$ cat src/rtl/rr_grant_fsm.sv
// rr_grant_fsm: round-robin arbiter sharing one FSM-driven resource
// between REQ_CNT requesters, with a rotating pointer and hold limit.
//
// Ports:
//   clk         rising-edge clock
//   rst         synchronous active-high reset
//   req         per-requester request level
//   done        current owner finished (sampled only while granting)
//   grant       registered one-hot grant
//   grant_valid registered OR of grant
//   grant_idx   owner index, 0 when no grant
//   timeout     one-cycle pulse when MAX_HOLD revokes a grant
//
// Optional macro RR_GRANT_BACK_TO_BACK_EN: on release, hand the grant
// straight to the next waiting requester with no IDLE bubble.

module rr_grant_fsm #(
  parameter int REQ_CNT  = 4,
  parameter int MAX_HOLD = 15,
  parameter int HOLD_W   = 4
) (
  input  logic                       clk,
  input  logic                       rst,
  input  logic [REQ_CNT-1:0]         req,
  input  logic                       done,
  output logic [REQ_CNT-1:0]         grant,
  output logic                       grant_valid,
  output logic [$clog2(REQ_CNT)-1:0] grant_idx,
  output logic                       timeout
);

  localparam int IDX_W = $clog2(REQ_CNT);

  localparam bit HOLD_EN = (MAX_HOLD != 0);

  localparam logic [HOLD_W-1:0] HOLD_LAST =
    HOLD_EN ? HOLD_W'(MAX_HOLD - 1) : '0;

  localparam logic [HOLD_W-1:0] HOLD_SAT = '1;

  localparam logic [IDX_W-1:0] IDX_LAST =
    IDX_W'(REQ_CNT - 1);

  localparam logic [REQ_CNT-1:0] ONE =
    {{(REQ_CNT-1){1'b0}}, 1'b1};

  if (REQ_CNT < 2 || REQ_CNT > 16) begin : g_bad_cnt
    $error("rr_grant_fsm: REQ_CNT out of range 2..16");
  end

  if ((2 ** HOLD_W) <= MAX_HOLD) begin : g_bad_hold
    $error("rr_grant_fsm: HOLD_W too narrow for MAX_HOLD");
  end

  typedef enum logic {
    S_IDLE,
    S_GRANT
  } state_t;

  state_t               r_state;
  state_t               w_state_n;
  logic [REQ_CNT-1:0]   r_grant;
  logic [REQ_CNT-1:0]   w_grant_n;
  logic                 r_valid;
  logic [IDX_W-1:0]     r_idx;
  logic [IDX_W-1:0]     w_idx_n;
  logic [IDX_W-1:0]     r_ptr;
  logic [IDX_W-1:0]     w_ptr_n;
  logic [HOLD_W-1:0]    r_hold;
  logic [HOLD_W-1:0]    w_hold_n;
  logic                 r_tmo;
  logic                 w_tmo_n;

  logic                 w_pick_ok;
  logic [IDX_W-1:0]     w_pick_idx;
  logic                 w_rel_done;
  logic                 w_rel_drop;
  logic                 w_rel_max;
  logic                 w_rel;
  logic [IDX_W-1:0]     w_ptr_inc;

`ifdef RR_GRANT_BACK_TO_BACK_EN
  logic                 w_b2b_ok;
  logic [IDX_W-1:0]     w_b2b_idx;
`endif

  // Scan from p upward, wrapping; returns {found, index}.
  function automatic logic [IDX_W:0] f_pick(
    input logic [REQ_CNT-1:0] r,
    input logic [IDX_W-1:0]   p
  );
    logic             found;
    logic [IDX_W-1:0] sel;
    int               k;
    found = 1'b0;
    sel   = '0;
    for (int i = 0; i < REQ_CNT; i++) begin
      k = int'(p) + i;
      if (k >= REQ_CNT) k = k - REQ_CNT;
      if (!found && r[k]) begin
        found = 1'b1;
        sel   = IDX_W'(k);
      end
    end
    return {found, sel};
  endfunction

  function automatic logic [IDX_W-1:0] f_inc(
    input logic [IDX_W-1:0] i
  );
    return (i == IDX_LAST) ? '0 : i + 1'b1;
  endfunction

  always_comb begin
    {w_pick_ok, w_pick_idx} = f_pick(req, r_ptr);
    w_ptr_inc  = f_inc(r_idx);
    w_rel_done = done;
    w_rel_drop = ~req[r_idx];
    w_rel_max  = HOLD_EN && (r_hold == HOLD_LAST);
    w_rel      = w_rel_done | w_rel_drop | w_rel_max;
  end

`ifdef RR_GRANT_BACK_TO_BACK_EN
  // Releasing owner is masked out so it cannot re-win immediately.
  always_comb begin
    {w_b2b_ok, w_b2b_idx} = f_pick(req & ~r_grant, w_ptr_inc);
  end
`endif

  always_comb begin
    w_state_n = r_state;
    w_grant_n = r_grant;
    w_idx_n   = r_idx;
    w_ptr_n   = r_ptr;
    w_hold_n  = r_hold;
    w_tmo_n   = 1'b0;
    unique case (r_state)
      S_IDLE: begin
        if (w_pick_ok) begin
          w_state_n = S_GRANT;
          w_grant_n = ONE << w_pick_idx;
          w_idx_n   = w_pick_idx;
          w_hold_n  = '0;
        end
      end
      S_GRANT: begin
        if (w_rel) begin
          w_state_n = S_IDLE;
          w_grant_n = '0;
          w_idx_n   = '0;
          w_ptr_n   = w_ptr_inc;
          w_hold_n  = '0;
          // Pulse only when the hold limit alone ended the grant.
          w_tmo_n   = w_rel_max & ~w_rel_done & ~w_rel_drop;
`ifdef RR_GRANT_BACK_TO_BACK_EN
          if (w_b2b_ok) begin
            w_state_n = S_GRANT;
            w_grant_n = ONE << w_b2b_idx;
            w_idx_n   = w_b2b_idx;
          end
`endif
        end else if (r_hold != HOLD_SAT) begin
          w_hold_n = r_hold + 1'b1;
        end
      end
      default: begin
        w_state_n = S_IDLE;
        w_grant_n = '0;
        w_idx_n   = '0;
      end
    endcase
  end

  always_ff @(posedge clk) begin
    if (rst) begin
      r_state <= S_IDLE;
      r_grant <= '0;
      r_valid <= 1'b0;
      r_idx   <= '0;
      r_ptr   <= '0;
      r_hold  <= '0;
      r_tmo   <= 1'b0;
    end else begin
      r_state <= w_state_n;
      r_grant <= w_grant_n;
      r_valid <= |w_grant_n;
      r_idx   <= w_idx_n;
      r_ptr   <= w_ptr_n;
      r_hold  <= w_hold_n;
      r_tmo   <= w_tmo_n;
    end
  end

  assign grant       = r_grant;
  assign grant_valid = r_valid;
  assign grant_idx   = r_idx;
  assign timeout     = r_tmo;

  ap_onehot: assert property (
    @(posedge clk) $onehot0(r_grant)
  );

endmodule

$ cat config.mk
export PLATFORM = ihp-sg13g2
export DESIGN_NAME = rr_grant_fsm
export DESIGN_NICKNAME = d
export VERILOG_FILES = /design/src/rtl/rr_grant_fsm.sv
export SDC_FILE = /design/constraint.sdc
export NUM_CORES = 1
export LEC_CHECK = 0
export BUFFER_PORTS_ARGS = -buffer_cell sg13g2_buf_4
export CORE_AREA = 25 25 88 91
export CTS_BUF_LIST = sg13g2_buf_2
export DETAILED_ROUTE_END_ITERATION = 7
export DIE_AREA = 0 0 113 116
export SLEW_MARGIN = 20
export SYNTH_ARGS = -nofsm -noshare
export SYNTH_HDL_FRONTEND = slang
export SYNTH_SLANG_ARGS = --single-unit
$ cat constraint.sdc
create_clock -name clk -period 1.4 [get_ports clk]
set_clock_uncertainty 0.05 [all_clocks]
set_input_delay 0.14 -clock clk [delete_from_list [all_inputs] [get_ports clk]]
set_output_delay 0.14 -clock clk [all_outputs]
set_load 0.01 [all_outputs]
==> results.cfg, run 1 <==
[hold_path]
hold_path_depth = 2
worstHoldPathType = input port to flip-flop

[cts]
clk_path_buf_depth = 2
cts.clk_slew.worst_paths_ns = 0.05
cts_buffers = 5
cts_max_level = 2
cts-resized-gates = 0
root_buffer = buf_2
cts_tree = built
clk_latency_ns = 0.18
cts_hold_buffers = 0
cts_setup_buffers = 0
clock-sinks = 15

[outcome]
status = finished clean

[layout]
design_area_sq_um = 1770
area_delta_synth_final_pct = 23.6
drive_above_1_share_pct = 16.8
final_core_util_pct = 44.1
final_nets = 127
antenna_cells = 0

[power_and_ir_drop]
leakagePower_nw = 149
max-vdd-ir-drop_v = 0.00304
seqPwrFrac_pct = 68.6
p_int_uw = 741
power.net_switching_uw = 168
swShare_pct = 18.5
powerDensity_nw_per_um2 = 514
pwr-share-clk_pct = 18.6
combPwrFrac_pct = 12.8

[sta]
hold_viol_final = 0
holdWs_ns = 0.0631
slew-limit-headroom_pct = 85.6
drv_fanout = 0
fin_tns_setup_ns = 0
fin_crit_sh_pct = 88.0
layout_setup_ws_ns = 0.168
rsz0062_at_grt = false
fin_crit_ns = 1.23
tightest_slew_ns = 0.362
finalSetupViolCount = 0
fmax_ghz = 0.812
finalMaxSlewViolations = 0

[die]
rows = 17
die_h_microns = 116
core_region_area_sq_um = 4010
dieArea_sq_um = 13100
ios = 15
fp.dieW_microns = 113
n_tap_cell = 0
start_util_pct = 35.7

[run]
cap_violations = 0

[worst_setup_path]
endpoint_kind = flip-flop
critPathBufInv = 1
cp_cell_sequence = mux2_1 -> a22oi_1 -> o21ai_1 -> buf_1 -> mux2_1 -> nor2_1
crit_fanout = 6
required_ns = 1.42
critical_path_cell_count = 6
worstSetupPathType = flip-flop to flip-flop
reg2regPathDepth = 6
crit_path_max_incr_delay_ns = 0.25
cp_common_cell = mux2_1
slowest_stage = dfrbpq_1
arrival_ns = 1.25
critPathTopFamily = multiplexers
worstSetupStartpointType = flip-flop

[logic_synthesis]
synth.avg_cell_area_sq_um = 16.6
ys_seq_area_share_pct = 51.3
yosys_warnings = 1
synth_ff_type = dfrbpq_1
yosysTopAreaCell = dfrbpq_1
syn_area_sq_um = 1430
synth_commonest_cells = dfrbpq_1, a21oi_1, inv_1
netlist.area_leader.share_pct = 51.3
synth.most_common_cell = dfrbpq_1
yosysUniqueCellTypes = 25
synth_cells = 86
synthTopCellsByArea = dfrbpq_1, mux2_1, a21oi_1
synth-seq-cells = 15

[placed_design]
dpl.hpwl_microns = 2080
gp_congestion = 0.497
placed_area_sq_um = 1720
dpl_worst_slack_ns = 0.202
port-buffer-count = 14

[drt]
routedWlPerCell_microns = 22.0
drt_pass1_iterations = 4
ant_nets = 0
wirelength_microns = 2610
via_per_inst = 5.58
remaining_drc_errors = 0
dr.first_iter.drc_count = 90
vias = 664

[global_route]
grt-busiest-layer = Metal2
metal2_usage_pct = 7.84
grt_pass1_vias = 670
grtUsagemetal4_pct = 0
grt_pass1_wl_microns = 4200
grtUsagemetal3_pct = 4.73
grt_max_degree = 9
antenna_found_initial = 0
grt_usage_pct = 3.07
overflow = 0
==> path summary, 6_finish.rpt <==
kind                  to    startpoint  slack [ns]
min          grant_valid           rst        0.06
max reg2reg     r_ptr[1]  grant_idx[0]        0.17
min reg2reg    r_hold[3]     r_hold[3]        0.27
max             r_ptr[1]  grant_idx[0]        0.17
==> placed cells by master (no fill, tap or decap), types with 2 or more instances in the layout <==
cell type and n:
o21ai_1 7, nand3_1 7, mux2_1 5, nand2b_1 3, nor4_1 2, nand2_1 4
and2_1 2, nand3b_1 2, dfrbpq_1 15, buf_2 5, a221oi_1 2, nor2b_1 2
tiehi 15, buf_1 2, nor2_1 7, inv_1 9, buf_4 14, a21oi_1 8
==> routing by layer <==
metal / vias to the layer above / routed length [microns]
Metal3: 19 / 1160
Metal4: 2 / 85
Metal5: - / 7
Metal2: 282 / 1370
Metal1: 361 / -
==> registers in the layout, summed over array words and instances, names as in the netlist <==
register and flops:
r_state 1, r_ptr 2, grant 4, timeout 1, r_hold 4, grant_valid 1
grant_idx 2
==> stage by stage <==
stage	total power [mW]	cells
floorplan	0.701	100
global placement	0.744	113
detailed placement	0.748	113
CTS	0.918	119
global route	0.959	119
finish	0.909	119
==> area by class of cell <==
class / instances / area [sq um]
Tie cell: 15 / 109
Inverter: 8 / 43.5
Clock buffer: 5 / 45.4
Multi-Input combinational cell: 59 / 613
Clock inverter: 1 / 5.44
Sequential cell: 15 / 735
Timing Repair Buffer: 16 / 218
Fill cell: 243 / 2240
==> worst reg2reg max path: stages (launching register included) <==
cell and delay, ns:
dfrbpq_1 0.25, mux2_1 0.17, a22oi_1 0.10, o21ai_1 0.15
buf_1 0.17, mux2_1 0.19, nor2_1 0.05
==> kinds of logic (layout without fill, tap and decap cells) <==
group           Yosys count  count (layout)  share of synthesized area, %
mux                       5               5                          6.34
simple gates             34              34                          22.3
flops                    15              15                          51.3
compound gates           19              19                          13.2
buf+inv                  11              30                          5.32
other cells               1              15                         0.507
xor+xnor                  1               1                          1.01
==> power by group through the flow <==
stage	clock (mW)	combinational, mW	sequential, mW
floorplan	0	0.0704	0.630
global placement	0	0.113	0.630
detailed placement	0	0.116	0.632
CTS	0.178	0.117	0.623
global route	0.204	0.131	0.624
finish	0.169	0.117	0.624
(Power assumes the default switching activity.)
==> run 2: changes to the inputs <==
REMOVE_ABC_BUFFERS = 1   (was default)
==> run 2 against run 1 <==
Sequential power about the same. Hold slack worse by 0.0061 ns. Routed wire length down 8.0%. Highest routed layer is now Metal4. Register-to-register slack about the same. Combinational power about the same. Non-clock buffer count unchanged.
==> results.cfg, run 2 (same netlist as run 1, synthesis figures left out) <==
[cts]
cts_hold_buffers = 0
root_buffer = buf_2
cts_max_level = 2
clk_latency_ns = 0.18
clk_path_buf_depth = 2
clock-sinks = 15
cts_setup_buffers = 0
cts.clk_slew.worst_paths_ns = 0.05
cts_buffers = 5
cts_tree = built
cts-resized-gates = 0

[die]
rows = 17
start_util_pct = 35.7
ios = 15
core_region_area_sq_um = 4010
dieArea_sq_um = 13100
die_h_microns = 116
fp.dieW_microns = 113
n_tap_cell = 0

[sta]
finalMaxSlewViolations = 0
rsz0062_at_grt = false
fin_crit_ns = 1.22
fin_tns_setup_ns = 0
finalSetupViolCount = 0
tightest_slew_ns = 0.335
hold_viol_final = 0
drv_fanout = 0
slew-limit-headroom_pct = 86.6
fin_crit_sh_pct = 87.2
fmax_ghz = 0.819

[power_and_ir_drop]
max-vdd-ir-drop_v = 0.00250
pwr-share-clk_pct = 18.8
combPwrFrac_pct = 12.7
powerDensity_nw_per_um2 = 513
swShare_pct = 18.4
p_int_uw = 741
seqPwrFrac_pct = 68.5
leakagePower_nw = 145
power.net_switching_uw = 167

[global_route]
overflow = 0
grt_pass1_vias = 686
antenna_found_initial = 0
grt_usage_pct = 2.97
grt_max_degree = 9
grt_pass1_wl_microns = 4140

[layout]
design_area_sq_um = 1770
antenna_cells = 0
fillerInstances = 261
area_delta_synth_final_pct = 23.6
layout_common_cells = dfrbpq_1, tiehi, buf_4
drive_above_1_share_pct = 16.8
final_nets = 127

[worst_setup_path]
critPathLaunch = grant_idx[0]
crit_fanout = 6
required_ns = 1.42
endpoint_kind = flip-flop
worstSetupPathType = flip-flop to flip-flop
reg2reg_from = grant_idx[0]
arrival_ns = 1.24
worstSetupStartpointType = flip-flop

[placed_design]
gp_congestion = 0.504
port-buffer-count = 14
dpl.hpwl_microns = 1900
placed_area_sq_um = 1720

[drt]
routedWlPerCell_microns = 20.2
drt_pass1_iterations = 4
wl_metal2_microns = 1160
metal4_length_microns = 63
wirelength_microns = 2410
wl_metal3_microns = 1180
dr.first_iter.drc_count = 48
remaining_drc_errors = 0
ant_nets = 0
via_per_inst = 5.59
vias = 665

[run]
cap_violations = 0

[outcome]
status = finished clean

[hold_path]
worstHoldPathType = input port to flip-flop
min_from = rst
-- run 2: cell counts in the layout (fill, tap and decap cells not counted) --
Identical to the previous run, type by type.
-- run 2: final timing paths --
check,end,slack (ns),cells past startpoint
worst min-delay path,grant_idx[0],0.06,2
worst max-delay path,r_ptr[1],0.18,6
worst min register to register,grant[3],0.27,2
worst max register to register,r_ptr[1],0.18,6
-- run 2: power groups by stage --
stage / combinational, mW / sequential, mW / clock, mW
floorplan: 0.0647 / 0.630 / 0
global placement: 0.114 / 0.630 / 0
detailed placement: 0.115 / 0.630 / 0
CTS: 0.116 / 0.622 / 0.180
global route: 0.131 / 0.623 / 0.203
finish: 0.115 / 0.622 / 0.170
-- run 2: final cells by class --
cell class	count	area (sq um)	area share, %
tie	15	109	6.15
timing repair buffer	16	218	12.3
multi-input combinational	59	613	34.7
inverter	8	43.5	2.46
sequential	15	735	41.5
clock buffer	5	45.4	2.56
clock inverter	1	5.44	0.308
-- run 2: through the flow --
stage                     worst slack, ns  hold slack (ns)  util (%)  power, mW  std cells
after global placement              0.255            0.251      42.9      0.744        113
after detailed placement            0.204            0.252      42.9      0.745        113
after global routing               0.0402           0.0282      44.1      0.957        119
after floorplan                    0.0747            0.143         -      0.695         97
final                               0.179           0.0570      44.1      0.908        119
after CTS                           0.180           0.0455      44.1      0.918        119
-- run 2: worst max-delay path, stage by stage, from the launching register on --
cell      delay [ns]
dfrbpq_1        0.24
mux2_1          0.16
a22oi_1         0.11
o21ai_1         0.14
buf_1           0.17
mux2_1          0.19
nor2_1          0.05
-- run 2: per-layer routing --
metal	global-route usage, %	up-vias	part of all wire, %
Metal1	-	363	-
Metal2	7.03	291	48
Metal3	5.01	11	49
Metal4	0	0	2.6
Metal5	0	-	0
==> run 3: changes to the inputs <==
PLACE_DENSITY = 0.69   (was default)
==> run 3 against run 2 <==
Sequential cell count unchanged. Combinational power hardly changed. Clock power hardly changed. Via count down 2.0%. Non-clock buffer count unchanged. Die area unchanged. Fmax is 1.0% lower. Setup slack lost 0.012 ns. Final area stayed put. Register-to-register slack hardly changed. Largest cell class unchanged. Highest routed layer unchanged.
==> results.cfg, run 3 (same netlist as run 1, synthesis figures left out) <==
[worst_setup_path]
crit_fanout = 6
arrival_ns = 1.25
required_ns = 1.42
worstSetupStartpointType = flip-flop
worstSetupPathType = flip-flop to flip-flop
endpoint_kind = flip-flop

[cts]
cts_buffers = 5
cts_setup_buffers = 0
cts_hold_buffers = 0
root_buffer = buf_2
cts-resized-gates = 0
clk_path_buf_depth = 2
cts.clk_slew.worst_paths_ns = 0.05
cts_max_level = 2
cts_tree = built
clk_latency_ns = 0.18
clock-sinks = 15

[power_and_ir_drop]
seqPwrFrac_pct = 68.5
leakagePower_nw = 145
powerDensity_nw_per_um2 = 514
swShare_pct = 18.5
pwr-share-clk_pct = 18.8
max-vdd-ir-drop_v = 0.00437
finalPower_uw = 909
p_int_uw = 741
power.net_switching_uw = 168
combPwrFrac_pct = 12.7

[die]
fp.dieW_microns = 113
core_region_area_sq_um = 4010
dieArea_sq_um = 13100
rows = 17
start_util_pct = 35.7
die_h_microns = 116
ios = 15
n_tap_cell = 0

[drt]
wl_metal2_microns = 1410
wirelength_microns = 2470
routedWlPerCell_microns = 20.7
drt_pass1_iterations = 3
remaining_drc_errors = 0
wl_metal3_microns = 1050
vias = 652
metal4_length_microns = 8
ant_nets = 0
via_per_inst = 5.48
dr.first_iter.drc_count = 67

[outcome]
status = finished clean

[sta]
fmax_ghz = 0.811
finalMaxSlewViolations = 0
fin_crit_sh_pct = 88.1
finalSetupViolCount = 0
tightest_slew_ns = 0.325
fin_crit_ns = 1.23
rsz0062_at_grt = false
fin_tns_setup_ns = 0
hold_viol_final = 0
drv_fanout = 0
slew-limit-headroom_pct = 87.0

[placed_design]
port-buffer-count = 14
dpl.hpwl_microns = 1980
placed_area_sq_um = 1720
gp_congestion = 0.494

[layout]
design_area_sq_um = 1770
area_delta_synth_final_pct = 23.6
layout_common_cells = dfrbpq_1, tiehi, buf_4
final_nets = 127
drive_above_1_share_pct = 16.8
antenna_cells = 0

[hold_path]
worstHoldPathType = input port to flip-flop

[global_route]
grtUsagemetal4_pct = 0
grtUsagemetal3_pct = 4.20
grt_max_degree = 9
overflow = 0
grt-busiest-layer = Metal2
grt_pass1_vias = 702
grt_pass1_wl_microns = 4180
metal2_usage_pct = 7.84
antenna_found_initial = 0
grt_usage_pct = 2.92

[run]
cap_violations = 0
## run 3: cell counts in the layout (fill, tap and decap cells not counted)
No cell type changed its count.
## run 3: final timing paths
| path | cells after the start | end | from | slack (ns) |
|---|---|---|---|---|
| max | 6 | r_ptr[0] | grant_idx[0] | 0.17 |
| max reg2reg | 6 | r_ptr[0] | grant_idx[0] | 0.17 |
| min | 2 | grant_idx[0] | rst | 0.06 |
| min reg2reg | 2 | grant[1] | grant[1] | 0.28 |
## run 3: cell type report
type,count,area (sq um)
Fill cell,265,2240
Sequential cell,15,735
Multi-Input combinational cell,59,613
Timing Repair Buffer,16,218
Tie cell,15,109
Clock buffer,5,45.4
Inverter,8,43.5
Clock inverter,1,5.44
## run 3: stage by stage
step                std cells  setup slack (ns)  hold WS, ns  utilization (%)
floorplan                  97            0.0747        0.143                -
global placement          113             0.255        0.251             42.9
detailed placement        113             0.183        0.252             42.9
CTS                       119             0.163       0.0489             44.1
global route              119            0.0345       0.0267             44.1
finish                    119             0.167       0.0556             44.1
## run 3: worst max-delay path, stage by stage, from the launching register on
cell,delay (ns)
dfrbpq_1,0.24
mux2_1,0.17
a22oi_1,0.11
o21ai_1,0.13
buf_1,0.17
mux2_1,0.19
nor2_1,0.05
## run 3: metal layers
layer   vias up  share of wire [%]
Metal5        -                  0
Metal4        0               0.32
Metal3        2                 43
Metal2      288                 57
Metal1      362                  -
## run 3: power groups by stage
stage	Clock (mW)	Combinational, mW	Sequential, mW
2_1_floorplan	0	0.0647	0.630
3_3_place_gp	0	0.114	0.630
3_5_place_dp	0	0.115	0.631
4_1_cts	0.178	0.116	0.622
5_1_grt	0.202	0.129	0.623
6_report	0.171	0.115	0.623
